[config.mk]
export PLATFORM = asap7
export DESIGN_NAME = seven_seg_scanner
export DESIGN_NICKNAME = d
export VERILOG_FILES = /design/src/rtl/seg_pkg.sv /design/src/rtl/hex7_encoder.sv /design/src/rtl/seven_seg_scanner.sv
export SDC_FILE = /design/constraint.sdc
export NUM_CORES = 1
export LEC_CHECK = 0
export ABC_AREA = 0
export ABC_CLOCK_PERIOD_IN_PS = 460
export BUFFER_PORTS_ARGS = -buffer_cell BUFx2_ASAP7_75t_R
export CORE_ASPECT_RATIO = 0.5
export CORE_UTILIZATION = 35
export CORNER = TC
export DETAILED_ROUTE_END_ITERATION = 16
export SETUP_SLACK_MARGIN = 50.0
export SLEW_MARGIN = 20
export SYNTH_ARGS = -nofsm -noshare
export SYNTH_HDL_FRONTEND = slang
export SYNTH_SLANG_ARGS = --single-unit
[constraint.sdc]
# times in ps, capacitances in fF
create_clock -name clk100MHZ -period 460 [get_ports clk100MHZ]
set_input_delay 23 -clock clk100MHZ [delete_from_list [all_inputs] [get_ports clk100MHZ]]
set_output_delay 23 -clock clk100MHZ [all_outputs]
set_load 1 [all_outputs]
[src/rtl/seg_pkg.sv]
// Shared constants for the seven-segment scanner: blank code, hex glyph table
// and a width helper for the counters.
package seg_pkg;

  localparam logic [7:0] SEG_OFF     = 8'hFF;
  localparam logic [7:0] SEG_DP_ONLY = 8'h7F;

  // Active-low {dp,g,f,e,d,c,b,a}; dp bit is left off here and forced by the encoder
  localparam logic [7:0] HEX_SEG [16] = '{
    8'hC0, 8'hF9, 8'hA4, 8'hB0, 8'h99, 8'h92, 8'h82, 8'hF8,
    8'h80, 8'h90, 8'h88, 8'h83, 8'hC6, 8'hA1, 8'h86, 8'h8E
  };

  function automatic int clog2(input int n);
    int r;
    r = 0;
    for (int v = n - 1; v > 0; v = v >> 1) r++;
    return (r < 1) ? 1 : r;
  endfunction

endpackage

[src/rtl/hex7_encoder.sv]
// Combinational hex nibble plus decimal point to active-low segment code.
module hex7_encoder
  import seg_pkg::*;
(
  input  logic [3:0] nibble,
  input  logic       dp,
  output logic [7:0] seg
);

  assign seg = {~dp, HEX_SEG[nibble][6:0]};

endmodule

[src/rtl/seven_seg_scanner.sv]
// Time-multiplexed common-anode seven-segment driver with frame-latched inputs,
// leading-zero blanking, per-digit blink, brightness PWM and dead time.
module seven_seg_scanner
  import seg_pkg::*;
#(
  parameter int N_DIGITS  = 8,
  parameter int CLK_DIV   = 5000,
  parameter int BLINK_DIV = 50000000
) (
  input  logic                  clk100MHZ,
  input  logic                  rst,
  input  logic [4*N_DIGITS-1:0] dig,
  input  logic [N_DIGITS-1:0]   dp,
  input  logic                  blank_en,
  input  logic [N_DIGITS-1:0]   blink_mask,
  input  logic [2:0]            bright,
  output logic [7:0]            SEG,
  output logic [N_DIGITS-1:0]   AN
);

  localparam int PW      = clog2(CLK_DIV);
  localparam int IW      = clog2(N_DIGITS);
  localparam int BW      = clog2(BLINK_DIV);
  localparam int ON_STEP = CLK_DIV / 8;

  logic [PW-1:0]         presc;
  logic [IW-1:0]         idx;
  logic [BW-1:0]         blink_cnt;
  logic                  blink_ph;
  logic [4*N_DIGITS-1:0] sh_dig;
  logic [N_DIGITS-1:0]   sh_dp;
  logic [N_DIGITS-1:0]   sh_blink_mask;
  logic                  sh_blank_en;
  logic [2:0]            sh_bright;
  logic                  primed;

  logic                  slot_end;
  logic                  frame_end;
  logic                  blink_wrap;
  logic                  upper_zero;
  logic                  blanked;
  logic                  enable;
  logic [3:0]            cur_nib;
  logic                  cur_dp;
  logic                  cur_blink;
  logic [31:0]           on_limit;
  logic [7:0]            enc_seg;
  logic [7:0]            seg_code;
  logic [N_DIGITS-1:0]   an_code;

  assign slot_end   = (presc == PW'(CLK_DIV - 1));
  assign frame_end  = slot_end && (idx == IW'(N_DIGITS - 1));
  assign blink_wrap = (blink_cnt == BW'(BLINK_DIV - 1));

  always_ff @(posedge clk100MHZ) begin
    if (rst) begin
      presc <= '0;
      idx   <= '0;
    end else begin
      presc <= slot_end ? '0 : presc + 1'b1;
      if (slot_end) idx <= (idx == IW'(N_DIGITS - 1)) ? '0 : idx + 1'b1;
    end
  end

  always_ff @(posedge clk100MHZ) begin
    if (rst) begin
      blink_cnt <= '0;
      blink_ph  <= 1'b0;
    end else begin
      blink_cnt <= blink_wrap ? '0 : blink_cnt + 1'b1;
      if (blink_wrap) blink_ph <= ~blink_ph;
    end
  end

  // Display stays dark until the first frame boundary after reset has loaded the shadows
  always_ff @(posedge clk100MHZ) begin
    if (rst) begin
      sh_dig        <= '0;
      sh_dp         <= '0;
      sh_blank_en   <= 1'b0;
      sh_blink_mask <= '0;
      sh_bright     <= '0;
      primed        <= 1'b0;
    end else if (frame_end) begin
      sh_dig        <= dig;
      sh_dp         <= dp;
      sh_blank_en   <= blank_en;
      sh_blink_mask <= blink_mask;
      sh_bright     <= bright;
      primed        <= 1'b1;
    end
  end

  // Current digit is a leading zero when it and every more-significant nibble is zero
  always_comb begin
    upper_zero = 1'b1;
    for (int i = 0; i < N_DIGITS; i++) begin
      if ((IW'(i) >= idx) && (sh_dig[4*i +: 4] != 4'h0)) upper_zero = 1'b0;
    end
  end

  assign cur_nib   = sh_dig[4*idx +: 4];
  assign cur_dp    = sh_dp[idx];
  assign cur_blink = sh_blink_mask[idx];
  assign blanked   = sh_blank_en && (idx != '0) && upper_zero;
  assign on_limit  = (32'(sh_bright) + 32'd1) * 32'(ON_STEP);

  assign enable = primed
               && (presc != '0)
               && (32'(presc) < on_limit)
               && !(cur_blink && blink_ph)
               && !(blanked && !cur_dp);

  hex7_encoder u_enc (
    .nibble (cur_nib),
    .dp     (cur_dp),
    .seg    (enc_seg)
  );

  assign seg_code = blanked ? SEG_DP_ONLY : enc_seg;
  assign an_code  = ~(N_DIGITS'(1) << idx);

  always_ff @(posedge clk100MHZ) begin
    if (rst) begin
      SEG <= SEG_OFF;
      AN  <= '1;
    end else if (enable) begin
      SEG <= seg_code;
      AN  <= an_code;
    end else begin
      SEG <= SEG_OFF;
      AN  <= '1;
    end
  end

endmodule

After elaboration in Yosys (flattened, before gate mapping) --
Memories as Yosys holds them, arrays and structs flattened. Cells that the tools add are included.
Word-level totals: flip-flop bits (word level) 112, bits in read-only memories 128, input bits 54, output and inout bits 16, word-level logic and storage cells 88, memories kept 1
Cells by class: $add $sub $neg 4, multipliers 1, $lt $le $gt $ge 10, equality and inequality tests 3, shift operators 2, mux-type cells 16, bitwise operators 5, reduce and logical (&&, ||, !) cells 33
Memories:
- (no name shown) | depth 16, bits a word 8, read ports 1, clocked after memory_dff 0, write ports 0, line hex7_encoder.sv:10 | assign seg = {~dp, HEX_SEG[nibble][6:0]};
Operators by type and width (number):
- 4-bit nonzero test | 8
- 32-bit by 6-bit indexed part select with 4-bit output | 1
- 26-bit by 1-bit adder with 26-bit output (second input constant) | 1
- 26-bit == test (second input constant) | 1
- 1-bit logical AND | 16
- 13-bit by 14-bit less-than comparator with 1-bit output | 1
- 4-bit by 10-bit multiplier with 14-bit output (second input constant) | 1
- 7-bit 2-to-1 mux | 2
- 13-bit by 1-bit adder with 13-bit output (second input constant) | 1
- 13-bit == test (second input constant) | 1
- 13-bit nonzero test | 1
- 1-bit 2-to-1 mux | 10
- 3-bit >= comparator (first input constant) | 3
- 8-bit 2-to-1 mux | 1
- 8-bit inverter | 1
- 1-bit by 3-bit left shift with 8-bit output (first input constant) | 1
- 1-bit binary-select mux with 3-bit select | 2
- 1-bit by 3-bit >= comparator with 1-bit output (first input constant) | 2
- 2-bit by 3-bit >= comparator with 1-bit output (first input constant) | 2
- 2-bit OR reduction | 3
- 5-bit >= comparator (second input constant) | 1
- 4-bit inverter with 5-bit output | 1
- 3-bit by 1-bit adder with 4-bit output (second input constant) | 1
- 3-bit by 4-bit less-than comparator with 1-bit output (second input constant) | 1
- 7 further kinds | 11

Depth between registers and ports, before layout --
Gate-level depths: netlist (run 1).
depth in word-level cells 16, depth in mapped cells 10, depth with buffers taken out 7

Modules after synthesis --
Synthesis (run 1) repeated with hierarchy kept, for this count alone.
Unflattened totals: cells, all modules 604, area total of the unflattened synthesis 78.717 um^2
By module, submodules not included:
- seven_seg_scanner | instances 1, cells each 571, area an instance 75.524 um^2, sequential area each 32.659 um^2
- hex7_encoder | instances 1, cells each 33, area an instance 3.193 um^2, sequential area each 0.000 um^2

Worst setup path after synthesis (run 1) --
No wires, ideal clock.
kind reg-to-reg, start register blink_cnt[0], end register blink_cnt[18], setup time 20.2 ps, arrival time 348.6 ps, required time 439.8 ps, path slack 91.2 ps, stages on the path, launching flop included 8, buffers on the path 0, clock period less this slack 368.8 ps, path through DFFHQNx1 > OR5x1 > OR4x1 > OR4x1 > OR3x1 > OR3x1 > NAND2x1 > AND3x2
On the way: longest elaborated chain between the ends 2, elaborated cells on any way between the ends 3, those cells by class add/sub: 1; eq/ne: 1; reduce/logical: 1
Ends and longest elaborated chain:
- start, declared | line seven_seg_scanner.sv:28 | logic [BW-1:0] blink_cnt;
- start signal, assigned | line seven_seg_scanner.sv:70 | blink_cnt <= blink_wrap ? '0 : blink_cnt + 1'b1;
- branches (longest 2 deep; another with 26-bit by 1-bit adder with 26-bit output)
Parallel ways; which one is timed is not known. A chain may end at the register's enable or synchronous reset.

Worst setup path after layout (run 1) --
start register presc[6], end register sh_dig[19]
On the way: longest elaborated chain between the ends 2
Ends and longest elaborated chain:
- start, declared | line seven_seg_scanner.sv:26 | logic [PW-1:0] presc;
- start signal, assigned | line seven_seg_scanner.sv:60 | presc <= slot_end ? '0 : presc + 1'b1;
- 13-bit == test | line seven_seg_scanner.sv:51 | assign slot_end = (presc == PW'(CLK_DIV - 1));
- 1-bit logical AND | line seven_seg_scanner.sv:52 | assign frame_end = slot_end && (idx == IW'(N_DIGITS - 1));
- end signal, assigned | line seven_seg_scanner.sv:85 | sh_dig <= dig;
- end, declared | line seven_seg_scanner.sv:30 | logic [4*N_DIGITS-1:0] sh_dig;
No other way between the ends.

==> flow_summary.ini, run 1 <==
[cells_and_area]
nets = 788
final_core_util_pct = 41.6
n_fill_cell = 1125
diodes = 0
drive_above_1_share_pct = 43.2
area_growth_pct = 16.0
design_area_um2 = 94.2

[pwr]
ir_drop_v = 0.00262
p_leak_nw = 95.6
cellPowerDensity_nw_per_um2 = 5380

[routing]
vias = 5885
routed_wirelength_um = 1560
first_pass_iters = 4
wl_m3_um = 768
route.detailed.wl_per_inst_um = 1.91
dr_wl_m4_um = 77
dr.first_iter.drc_count = 157
ant_nets = 0
detail_route.vias_per_cell = 7.20
remaining_drc_errors = 0
wl_m2_um = 664

[yosys]
yosysTopAreaCell = DFFHQNx1
yosys_warnings = 1
ys_top_cells_by_count = DFFHQNx1 (112), NAND2x1 (103), OA211x2 (67)
synthTopCellsByArea = DFFHQNx1 (40%), NAND2x1 (11%), OA211x2 (9.6%)
synthDistinctLibCells = 35
yosysTopAreaCellShare_pct = 40.2
syn_area_per_cell_um2 = 0.130
synth_cells = 623
ys_async_sr_fraction_pct = 0
ys.flop_type = DFFHQNx1
synth_seq_cells = 112
syn_nets = 677
yosysMostFrequentCell = DFFHQNx1
synth-seq-area-share_pct = 40.2
synth_area_um2 = 81.2

[critical_path]
critPathSlowestCell = DFFHQNx1
regToRegEndpoint = sh_dig[19]$_SDFFE_PP0P_
cp-start-kind = register
cp.arrival_ps = 460
crit_chain = AND4x1 > AND3x1 > INVx1 > OR3x1 > OR4x1 > BUFx6f > NAND2x1 > OA211x2
r2r-start = presc[6]$_SDFF_PP0_
end_kind = register
cp_max_fo = 80
rrSetupSlack_ps = 45
path_class = register to register
r2r_cells = 8
max_stage_delay_ps = 76
worstPathRequired_ps = 504

[clocking]
clk_pin_slew_ps = 22
cts_tree = done
cts.sinks = 112
clockRootBuffer = BUFx8
cts_buffer_depth = 2
cts_buffers = 9
htreeDepth = 3
clk_latency_ps = 59

[die]
io_pins = 70
coreArea_um2 = 226
die_w_um = 23.5
die_h_um = 12.8
die-area_um2 = 301
floorplan.initialDensity_pct = 35.9
fp-row-count = 39

[global_routing]
track_usage_pct = 6.34
grt_pass1_vias = 5462
grt_pass1_wl_um = 2530
grt_max_degree = 81
grt-ovfl-total = 0

[timing]
period_needed_ps = 415
slew_viol_final = 0
finalSetupViolations = 0
hold_ws_ps = 10.5
max_freq_mhz = 2410
tightest_slew_ps = 210
post-route-period-util_pct = 90.3
rsz0062_at_grt = false
fin_tns_setup_ps = 0
hold_viol_final = 0
skew_ps = 4.49
slew_headroom_pct = 34.4

[hold_path]
min_from = dp[2]
hold_path.class = primary input to register
min_delay_worst_endpoint = sh_dp[2]$_SDFFE_PP0P_
holdPathStages = 3

[placed_design]
io_buffer_count = 69
routabilityCongestion = 0.593
dp_hpwl_um = 1110
placed_area_um2 = 86.8

[status]
status = complete, no violations

[run]
maxCapViolCount = 0
## worst max-delay path: cells and delay by family, from the launching register on
family                 cells  cell delay, ps
AO/OA/AOI/OAI              1              33
buffers and inverters      2              42
flip-flops                 1              76
AND/OR/NAND/NOR            5             190
## report_power, final
group / total, mW / switching (mW) / internal [mW]
clock: 0.192 / 0.111 / 0.0812
combinational: 0.0248 / 0.00929 / 0.0155
sequential: 0.290 / 0.00225 / 0.288
total: 0.507 / 0.122 / 0.385
## timing repair
| item | in CTS | in global routing |
|---|---|---|
| endpoints found under the hold margin | 53 | 0 |
| endpoints found under the setup margin | 0 | 25 |
| setup buffers | 0 | 4 |
| resized for setup | 0 | 2 |
| hold buffers | 54 | 0 |
## cells in the final DEF, fill, tap and decap left out, types with 2 or more instances in the layout
| master | n |
|---|---|
| OAI21x1 | 10 |
| OA21x2 | 15 |
| INVx1 | 43 |
| BUFx3 | 16 |
| NAND2x1 | 103 |
| AO33x2 | 3 |
| NOR2x1 | 9 |
| BUFx6f | 2 |
| AOI221x1 | 2 |
| OR3x1 | 31 |
| BUFx2 | 123 |
| INVx6 | 2 |
| XOR2x2 | 6 |
| AO21x1 | 16 |
| DFFHQNx2 | 2 |
| AOI211x1 | 3 |
| CKINVDCx6p67 | 2 |
| OR5x1 | 5 |
| OR4x1 | 15 |
| AOI21x1 | 6 |
| OA211x2 | 67 |
| AND3x1 | 39 |
| XNOR2x2 | 9 |
| AO221x1 | 9 |
| DFFHQNx1 | 110 |
| BUFx8 | 9 |
| AND5x1 | 5 |
| OR2x2 | 15 |
| AND4x1 | 9 |
| AND2x2 | 40 |
## flip-flops by register name, indices dropped and copies added (netlist names)
register / count
sh_dig: 32
sh_bright: 3
SEG: 8
AN: 8
blink_cnt: 26
sh_blank_en: 1
blink_ph: 1
presc: 13
sh_dp: 8
primed: 1
sh_blink_mask: 8
idx: 3
## worst max path at each step
stage / start / endpoint / slack, ps / depth (start not counted)
after floorplan: blink_cnt[0]$_SDFF_PP0_ / blink_cnt[18]$_SDFF_PP0_ / 91 / 7
after global placement: presc[11]$_SDFF_PP0_ / sh_dig[19]$_SDFFE_PP0P_ / 70 / 8
after detailed placement: presc[11]$_SDFF_PP0_ / sh_dig[12]$_SDFFE_PP0P_ / 63 / 8
after CTS: presc[11]$_SDFF_PP0_ / sh_dig[12]$_SDFFE_PP0P_ / 64 / 8
after global routing: presc[6]$_SDFF_PP0_ / sh_dig[17]$_SDFFE_PP0P_ / 50 / 8
final: presc[6]$_SDFF_PP0_ / sh_dig[19]$_SDFFE_PP0P_ / 45 / 8
## kinds of logic after synthesis
group / share of synthesized area (%)
XOR/XNOR: 3.18
AO/OA/AOI/OAI: 20.1
adder cells (fa/ha/maj): 0.162
AND/OR/NAND/NOR: 30.3
buffers and inverters: 6.07
flip-flops: 40.2
## through the flow
stage	std cells	worst slack, ps	power, mW
floorplan	623	91.2	0.311
global placement	743	70.3	0.320
detailed placement	743	62.7	0.320
CTS	813	63.8	0.510
global route	817	50.1	0.519
finish	817	44.8	0.507
## cell type report
| cell class | count | area, µm² | area share [%] |
|---|---|---|---|
| clock buffers | 10 | 1.69 | 1.80 |
| clock inverters | 6 | 1.36 | 1.44 |
| inverters | 43 | 1.88 | 2.00 |
| multi-input cells | 427 | 43.6 | 46.3 |
| flip-flops and latches | 112 | 32.7 | 34.7 |
| well taps | 78 | 2.27 | 2.42 |
| repair buffers | 141 | 10.7 | 11.3 |
## metal layers
layer / up-vias / global-route usage [%] / share of wire, %
M1: 2408 / - / -
M5: 0 / 1.63 / 3.0
M3: 213 / 12.5 / 49
M6: 0 / 0 / 0
M2: 3192 / 14.7 / 43
M7: - / 0 / 0
M4: 72 / 2.11 / 4.9
No activity file was read; power rests on OpenSTA's default activity.
==> run 2, diff against run 1 <==
--- a/config.mk
+++ b/config.mk
@@ -5,7 +5,7 @@
 export SDC_FILE = /design/constraint.sdc
 export NUM_CORES = 1
 export LEC_CHECK = 0
-export ABC_AREA = 0
+export ABC_AREA = 1
 export ABC_CLOCK_PERIOD_IN_PS = 460
 export BUFFER_PORTS_ARGS = -buffer_cell BUFx2_ASAP7_75t_R
 export CORE_ASPECT_RATIO = 0.5
==> run 2 against run 1 <==
Clock power increased by 3%. Sequential power about the same. Non-clock buffer count fell by 14. Count of clock-buffer cells in the layout rose by 2. Fmax rose by 12%. Global-route usage is 0.086 points lower. Cell area grew 4.3%. Die area up 6.1%. Area after synthesis increased by 7.0%. Register-to-register slack better by 46 ps.
==> flow_summary.ini, run 2 <==
[yosys]
synth-seq-area-share_pct = 37.6
synth_seq_cells = 112
synthTopCellsByArea = DFFHQNx1 (38%), OA21x2 (13%), INVx1 (5.6%)
ys_async_sr_fraction_pct = 0
synth_area_um2 = 86.9
ys.flop_type = DFFHQNx1
yosysTopAreaCell = DFFHQNx1
yosysTopAreaCellShare_pct = 37.6
yosys_warnings = 1
synthDistinctLibCells = 42
syn_area_per_cell_um2 = 0.127
syn_nets = 740
ys_top_cells_by_count = DFFHQNx1 (112), OA21x2 (112), INVx1 (111)
synth_cells = 686

[cells_and_area]
multiInputGateArea_um2 = 45.5
regMostFlops = sh_dig
top_regs = sh_dig x32, blink_cnt x26, presc x13
largest_reg_flops = 32
diodes = 0
drive_above_1_share_pct = 39.6
nets = 849
n_fill_cell = 1127
fin_cells = 880
area_growth_pct = 13.1
mostFrequentLayoutCells = BUFx2 (121), DFFHQNx1 (112), OA21x2 (112)
ff_latch_area_um2 = 32.7
final_common_cell = BUFx2

[placed_design]
io_buffer_count = 69
dpl.cell_count = 812
routabilityCongestion = 0.529
dp_hpwl_um = 1190

[global_routing]
grt_pass1_vias = 5615
grt-ovfl-total = 0
grt_max_degree = 48
track_usage_pct = 6.26
grt_pass1_wl_um = 2600

[critical_path]
end_kind = register
startpoint = idx[1]$_SDFFE_PP0P_
cp.arrival_ps = 415
cp-start-kind = register
worstPathRequired_ps = 505
path_class = register to register
rrSetupSlack_ps = 91
cp_max_fo = 32
r2r-start = idx[1]$_SDFFE_PP0P_

[timing]
slew_viol_final = 0
max_freq_mhz = 2710
tightest_slew_ps = 136
period_needed_ps = 369
hold_viol_final = 0
fin_tns_setup_ps = 0
post-route-period-util_pct = 80.3
finalSetupViolations = 0
skew_ps = 4.34
rsz0062_at_grt = false
slew_headroom_pct = 57.6

[routing]
dr.first_iter.drc_count = 81
vias = 5900
dr_wl_m4_um = 76
routed_wirelength_um = 1590
first_pass_iters = 5
wl_m2_um = 679
detail_route.vias_per_cell = 6.70
ant_nets = 0
remaining_drc_errors = 0
wl_m3_um = 763
route.detailed.wl_per_inst_um = 1.81

[pwr]
cellPowerDensity_nw_per_um2 = 5310
ir_drop_v = 0.00202
p_leak_nw = 95.0

[run]
maxCapViolCount = 0

[hold_path]
min_from = blank_en
hold_path.class = primary input to register

[die]
die_w_um = 24.3
fp-row-count = 40
die_h_um = 13.1
die-area_um2 = 319
coreArea_um2 = 240
io_pins = 70
floorplan.initialDensity_pct = 36.2

[status]
status = complete, no violations

[clocking]
cts-resized-gates = 0
clockRootBuffer = BUFx8
cts_buffers = 9
cts_buffer_depth = 2
htreeDepth = 3
cts_tree = done
cts.sinks = 112
clk_latency_ps = 60
clk_pin_slew_ps = 22
-- run 2: cell types whose count changed in the layout (fill, tap and decap cells not counted), moves of 16 or more --
cell     before  now
NOR2x1        9   30
AOI21x1       6   22
NAND2x1     103   46
OAI21x1      10   28
AO22x1        1   21
OA211x2      67    1
INVx1        43  110
AND2x2       40   13
OR3x1        31   12
OA21x2       15  112
-- run 2: cell families (layout without fill, tap and decap cells) --
kind of cell | Yosys count | in the layout | synth area share (%)
compound gates | 213 | 213 | 26.6
simple gates | 195 | 195 | 23.4
buf+inv | 153 | 267 | 10.0
flops | 112 | 112 | 37.6
xor+xnor | 11 | 11 | 2.06
fa+ha+maj | 2 | 2 | 0.302
-- run 2: per-layer routing --
metal  up-vias  part of all wire, %  global-route usage (%)
M2        3154                   43                    14.1
M5           0                  4.6                    2.60
M3         200                   48                    12.1
M1        2473                    -                       -
M6           0                    0                       0
M4          73                  4.8                    1.86
M7           -                    0                       0
-- run 2: metrics by stage --
stage / power, mW / area (µm²) / worst slack [ps] / hold slack [ps] / utilization [%]
2_1_floorplan: 0.318 / 86.9 / 145 / 20.2 / -
3_3_place_gp: 0.328 / 91.9 / 97.9 / 49.6 / 38.3
3_5_place_dp: 0.328 / 91.9 / 91.9 / 49.9 / 38.3
4_1_cts: 0.525 / 97.8 / 91.0 / 0.0571 / 40.7
5_1_grt: 0.535 / 98.2 / 74.9 / 0.359 / 40.9
6_report: 0.521 / 98.2 / 90.7 / 2.67 / 40.9
-- run 2: area by class of cell --
cell class                      count  share of cell area, %
Clock buffer                       12                   2.05
Clock inverter                      4                  0.520
Inverter                          124                   5.89
Multi-Input combinational cell    421                   46.3
Sequential cell                   112                   33.2
Tap cell                           80                   2.37
Timing Repair Buffer              127                   9.57
-- run 2: final timing paths --
| kind | to | depth (start not counted) |
|---|---|---|
| min | sh_blank_en$_SDFFE_PP0P_ | 4 |
| max | sh_blink_mask[0]$_SDFFE_PP0P_ | 6 |
| max reg2reg | sh_blink_mask[0]$_SDFFE_PP0P_ | 6 |
| min reg2reg | sh_dp[1]$_SDFFE_PP0P_ | 1 |
-- run 2: worst max-delay path: stages (launching register included) --
cell      delay, ps
DFFHQNx1        100
NOR2x2           59
AND3x4           49
INVx2            41
BUFx6f           45
OA21x2           31
OA21x2           21
-- run 2: where the power goes --
group          total [mW]  switching, mW  leakage, nW  internal [mW]
logic              0.0337         0.0133         67.2         0.0204
clock network       0.198          0.107         3.42         0.0909
registers           0.289        0.00166         24.4          0.288
total               0.521          0.122         95.0          0.399
-- run 2: what timing repair did --
item / 4_1_cts / 5_1_grt
hold buffers: 46 / 6
hold endpoints to repair: 46 / 6
setup buffers: 0 / 0
==> run 3, diff against run 2 <==
--- a/config.mk
+++ b/config.mk
@@ -6,7 +6,7 @@
 export NUM_CORES = 1
 export LEC_CHECK = 0
 export ABC_AREA = 1
-export ABC_CLOCK_PERIOD_IN_PS = 460
+export ABC_CLOCK_PERIOD_IN_PS = 380
 export BUFFER_PORTS_ARGS = -buffer_cell BUFx2_ASAP7_75t_R
 export CORE_ASPECT_RATIO = 0.5
 export CORE_UTILIZATION = 35
==> constraint.sdc (replaced) <==
# times in ps, capacitances in fF
create_clock -name clk100MHZ -period 380 [get_ports clk100MHZ]
set_input_delay 19 -clock clk100MHZ [delete_from_list [all_inputs] [get_ports clk100MHZ]]
set_output_delay 19 -clock clk100MHZ [all_outputs]
set_load 1 [all_outputs]
==> run 3 against run 2 <==
Combinational power rose by 30%. Clock skew up 0.22 ps. Via count is 1.3% higher. Sequential cell count did not move. Cell area is 3.2% higher. Worst hold slack improved by 8.8 ps. Final cell count is 3.0% higher. Non-clock buffer count grew 26. Critical path depth is 5 higher. Fmax grew 15%. Total power rose by 19%. Largest cell class unchanged.
==> flow_summary.ini, run 3 (synthesis gave the netlist of run 2 again) <==
[status]
status = complete, no violations

[placed_design]
dp_hpwl_um = 1210
placed_area_um2 = 92.1
io_buffer_count = 69
routabilityCongestion = 0.540

[critical_path]
worstPathRequired_ps = 436
r2r-start = presc[1]$_SDFF_PP0_
max_stage_delay_ps = 68
cp_max_fo = 35
critical-path-top-delay-family = simple AND/OR/NAND/NOR gates
end_kind = register
path_class = register to register
cp_num_buf_inv = 4
startpoint = presc[1]$_SDFF_PP0_
cp.arrival_ps = 378
crit_chain = NOR2x2 > NAND2x2 > NOR2x1 > INVx1 > OR3x2 > INVx2 > AND3x4 > INVx2 > BUFx10 > OA21x2 > OA21x2
critPathSlowestCell = DFFHQNx1
cp-start-kind = register

[global_routing]
grt-ovfl-total = 0
grt_pass1_vias = 5768
grt_pass1_wl_um = 2640
grt_max_degree = 60
track_usage_pct = 6.34

[die]
die-area_um2 = 319
die_w_um = 24.3
die_h_um = 13.1
fp-row-count = 40
io_pins = 70
floorplan.initialDensity_pct = 36.2
coreArea_um2 = 240

[cells_and_area]
largest_reg_flops = 32
top_regs = sh_dig x32, blink_cnt x26, presc x13
regMostFlops = sh_dig
area_growth_pct = 16.7
nets = 875
diodes = 0
design_area_um2 = 101
mostFrequentLayoutCells = BUFx2 (131), OA21x2 (112), INVx1 (109)
drive_above_1_share_pct = 42.5
final_common_cell = BUFx2
final_core_util_pct = 42.2

[timing]
post-route-period-util_pct = 84.8
rsz0062_at_grt = true
fin_tns_setup_ps = 0
finalSetupViolations = 0
max_freq_mhz = 3100
tightest_slew_ps = 109
period_needed_ps = 322
slew_headroom_pct = 65.9
slew_viol_final = 0
hold_viol_final = 0
skew_ps = 4.56

[clocking]
cts.sinks = 112
htreeDepth = 3
cts_tree = done
cts_buffers = 9
clockRootBuffer = BUFx8
clk_pin_slew_ps = 22
clk_latency_ps = 60
cts_buffer_depth = 2

[routing]
dr.first_iter.drc_count = 78
first_pass_iters = 3
routed_wirelength_um = 1610
route.detailed.wl_per_inst_um = 1.78
vias = 5977
detail_route.vias_per_cell = 6.60
ant_nets = 0
remaining_drc_errors = 0

[hold_path]
min_from = rst
hold_path.class = primary input to register

[run]
maxCapViolCount = 0

[pwr]
p_leak_nw = 101
ir_drop_v = 0.00274
cellPowerDensity_nw_per_um2 = 6090
-- run 3: cell count changes in the layout (fill, tap and decap cells not counted), sizes merged --
cell,delta
BUF,+24
CKINVDC,+2
-- run 3: cell type report --
| type | count | area (µm²) |
|---|---|---|
| sequential | 112 | 32.7 |
| tap | 80 | 2.33 |
| inverter | 124 | 5.80 |
| clock inverter | 6 | 1.06 |
| clock buffer | 10 | 1.65 |
| timing repair buffer | 153 | 12.0 |
| fill | 1171 | 139 |
| multi-input combinational | 421 | 45.8 |
-- run 3: report_power, final --
| group | leakage (nW) | internal [mW] | switching, mW |
|---|---|---|---|
| Clock | 3.00 | 0.0943 | 0.129 |
| Sequential | 24.7 | 0.348 | 0.00183 |
| Combinational | 72.9 | 0.0268 | 0.0169 |
-- run 3: routing by layer --
metal	global-route usage, %	routed length (µm)
M2	13.9	682
M3	12.5	789
M4	2.03	66
M5	2.56	73
M6	0	0
M7	0	0
-- run 3: per-stage QoR --
| stage | std cells | power [mW] | hold slack (ps) | setup slack, ps |
|---|---|---|---|---|
| finish | 906 | 0.618 | 11.5 | 57.8 |
| floorplan | 686 | 0.385 | 16.2 | 65.1 |
| global placement | 813 | 0.397 | 45.3 | 39.2 |
| CTS | 889 | 0.623 | 9.91 | 48.3 |
| detailed placement | 813 | 0.397 | 46.2 | 31.2 |
| global route | 906 | 0.636 | 9.01 | 44.5 |
-- run 3: tightest hold or removal path, stage by stage --
cell	delay, ps
BUFx2	13
BUFx2	23
BUFx2	22
NOR2x1	10
-- run 3: final timing paths --
path                                   end  slack, ps  depth (start not counted)
max          sh_blink_mask[0]$_SDFFE_PP0P_         58                         11
min                    idx[0]$_SDFFE_PP0P_         11                          4
max reg2reg  sh_blink_mask[0]$_SDFFE_PP0P_         58                         11
min reg2reg  sh_blink_mask[4]$_SDFFE_PP0P_         53                          1
-- run 3: repair_timing --
item                                    4_1_cts  5_1_grt
endpoints found under the hold margin        54        0
pin swaps                                     0        5
endpoints found under the setup margin       33       64
gates resized for setup                       5        6
setup buffers                                 0       17
hold buffers                                 60        0
cloned                                        0        0
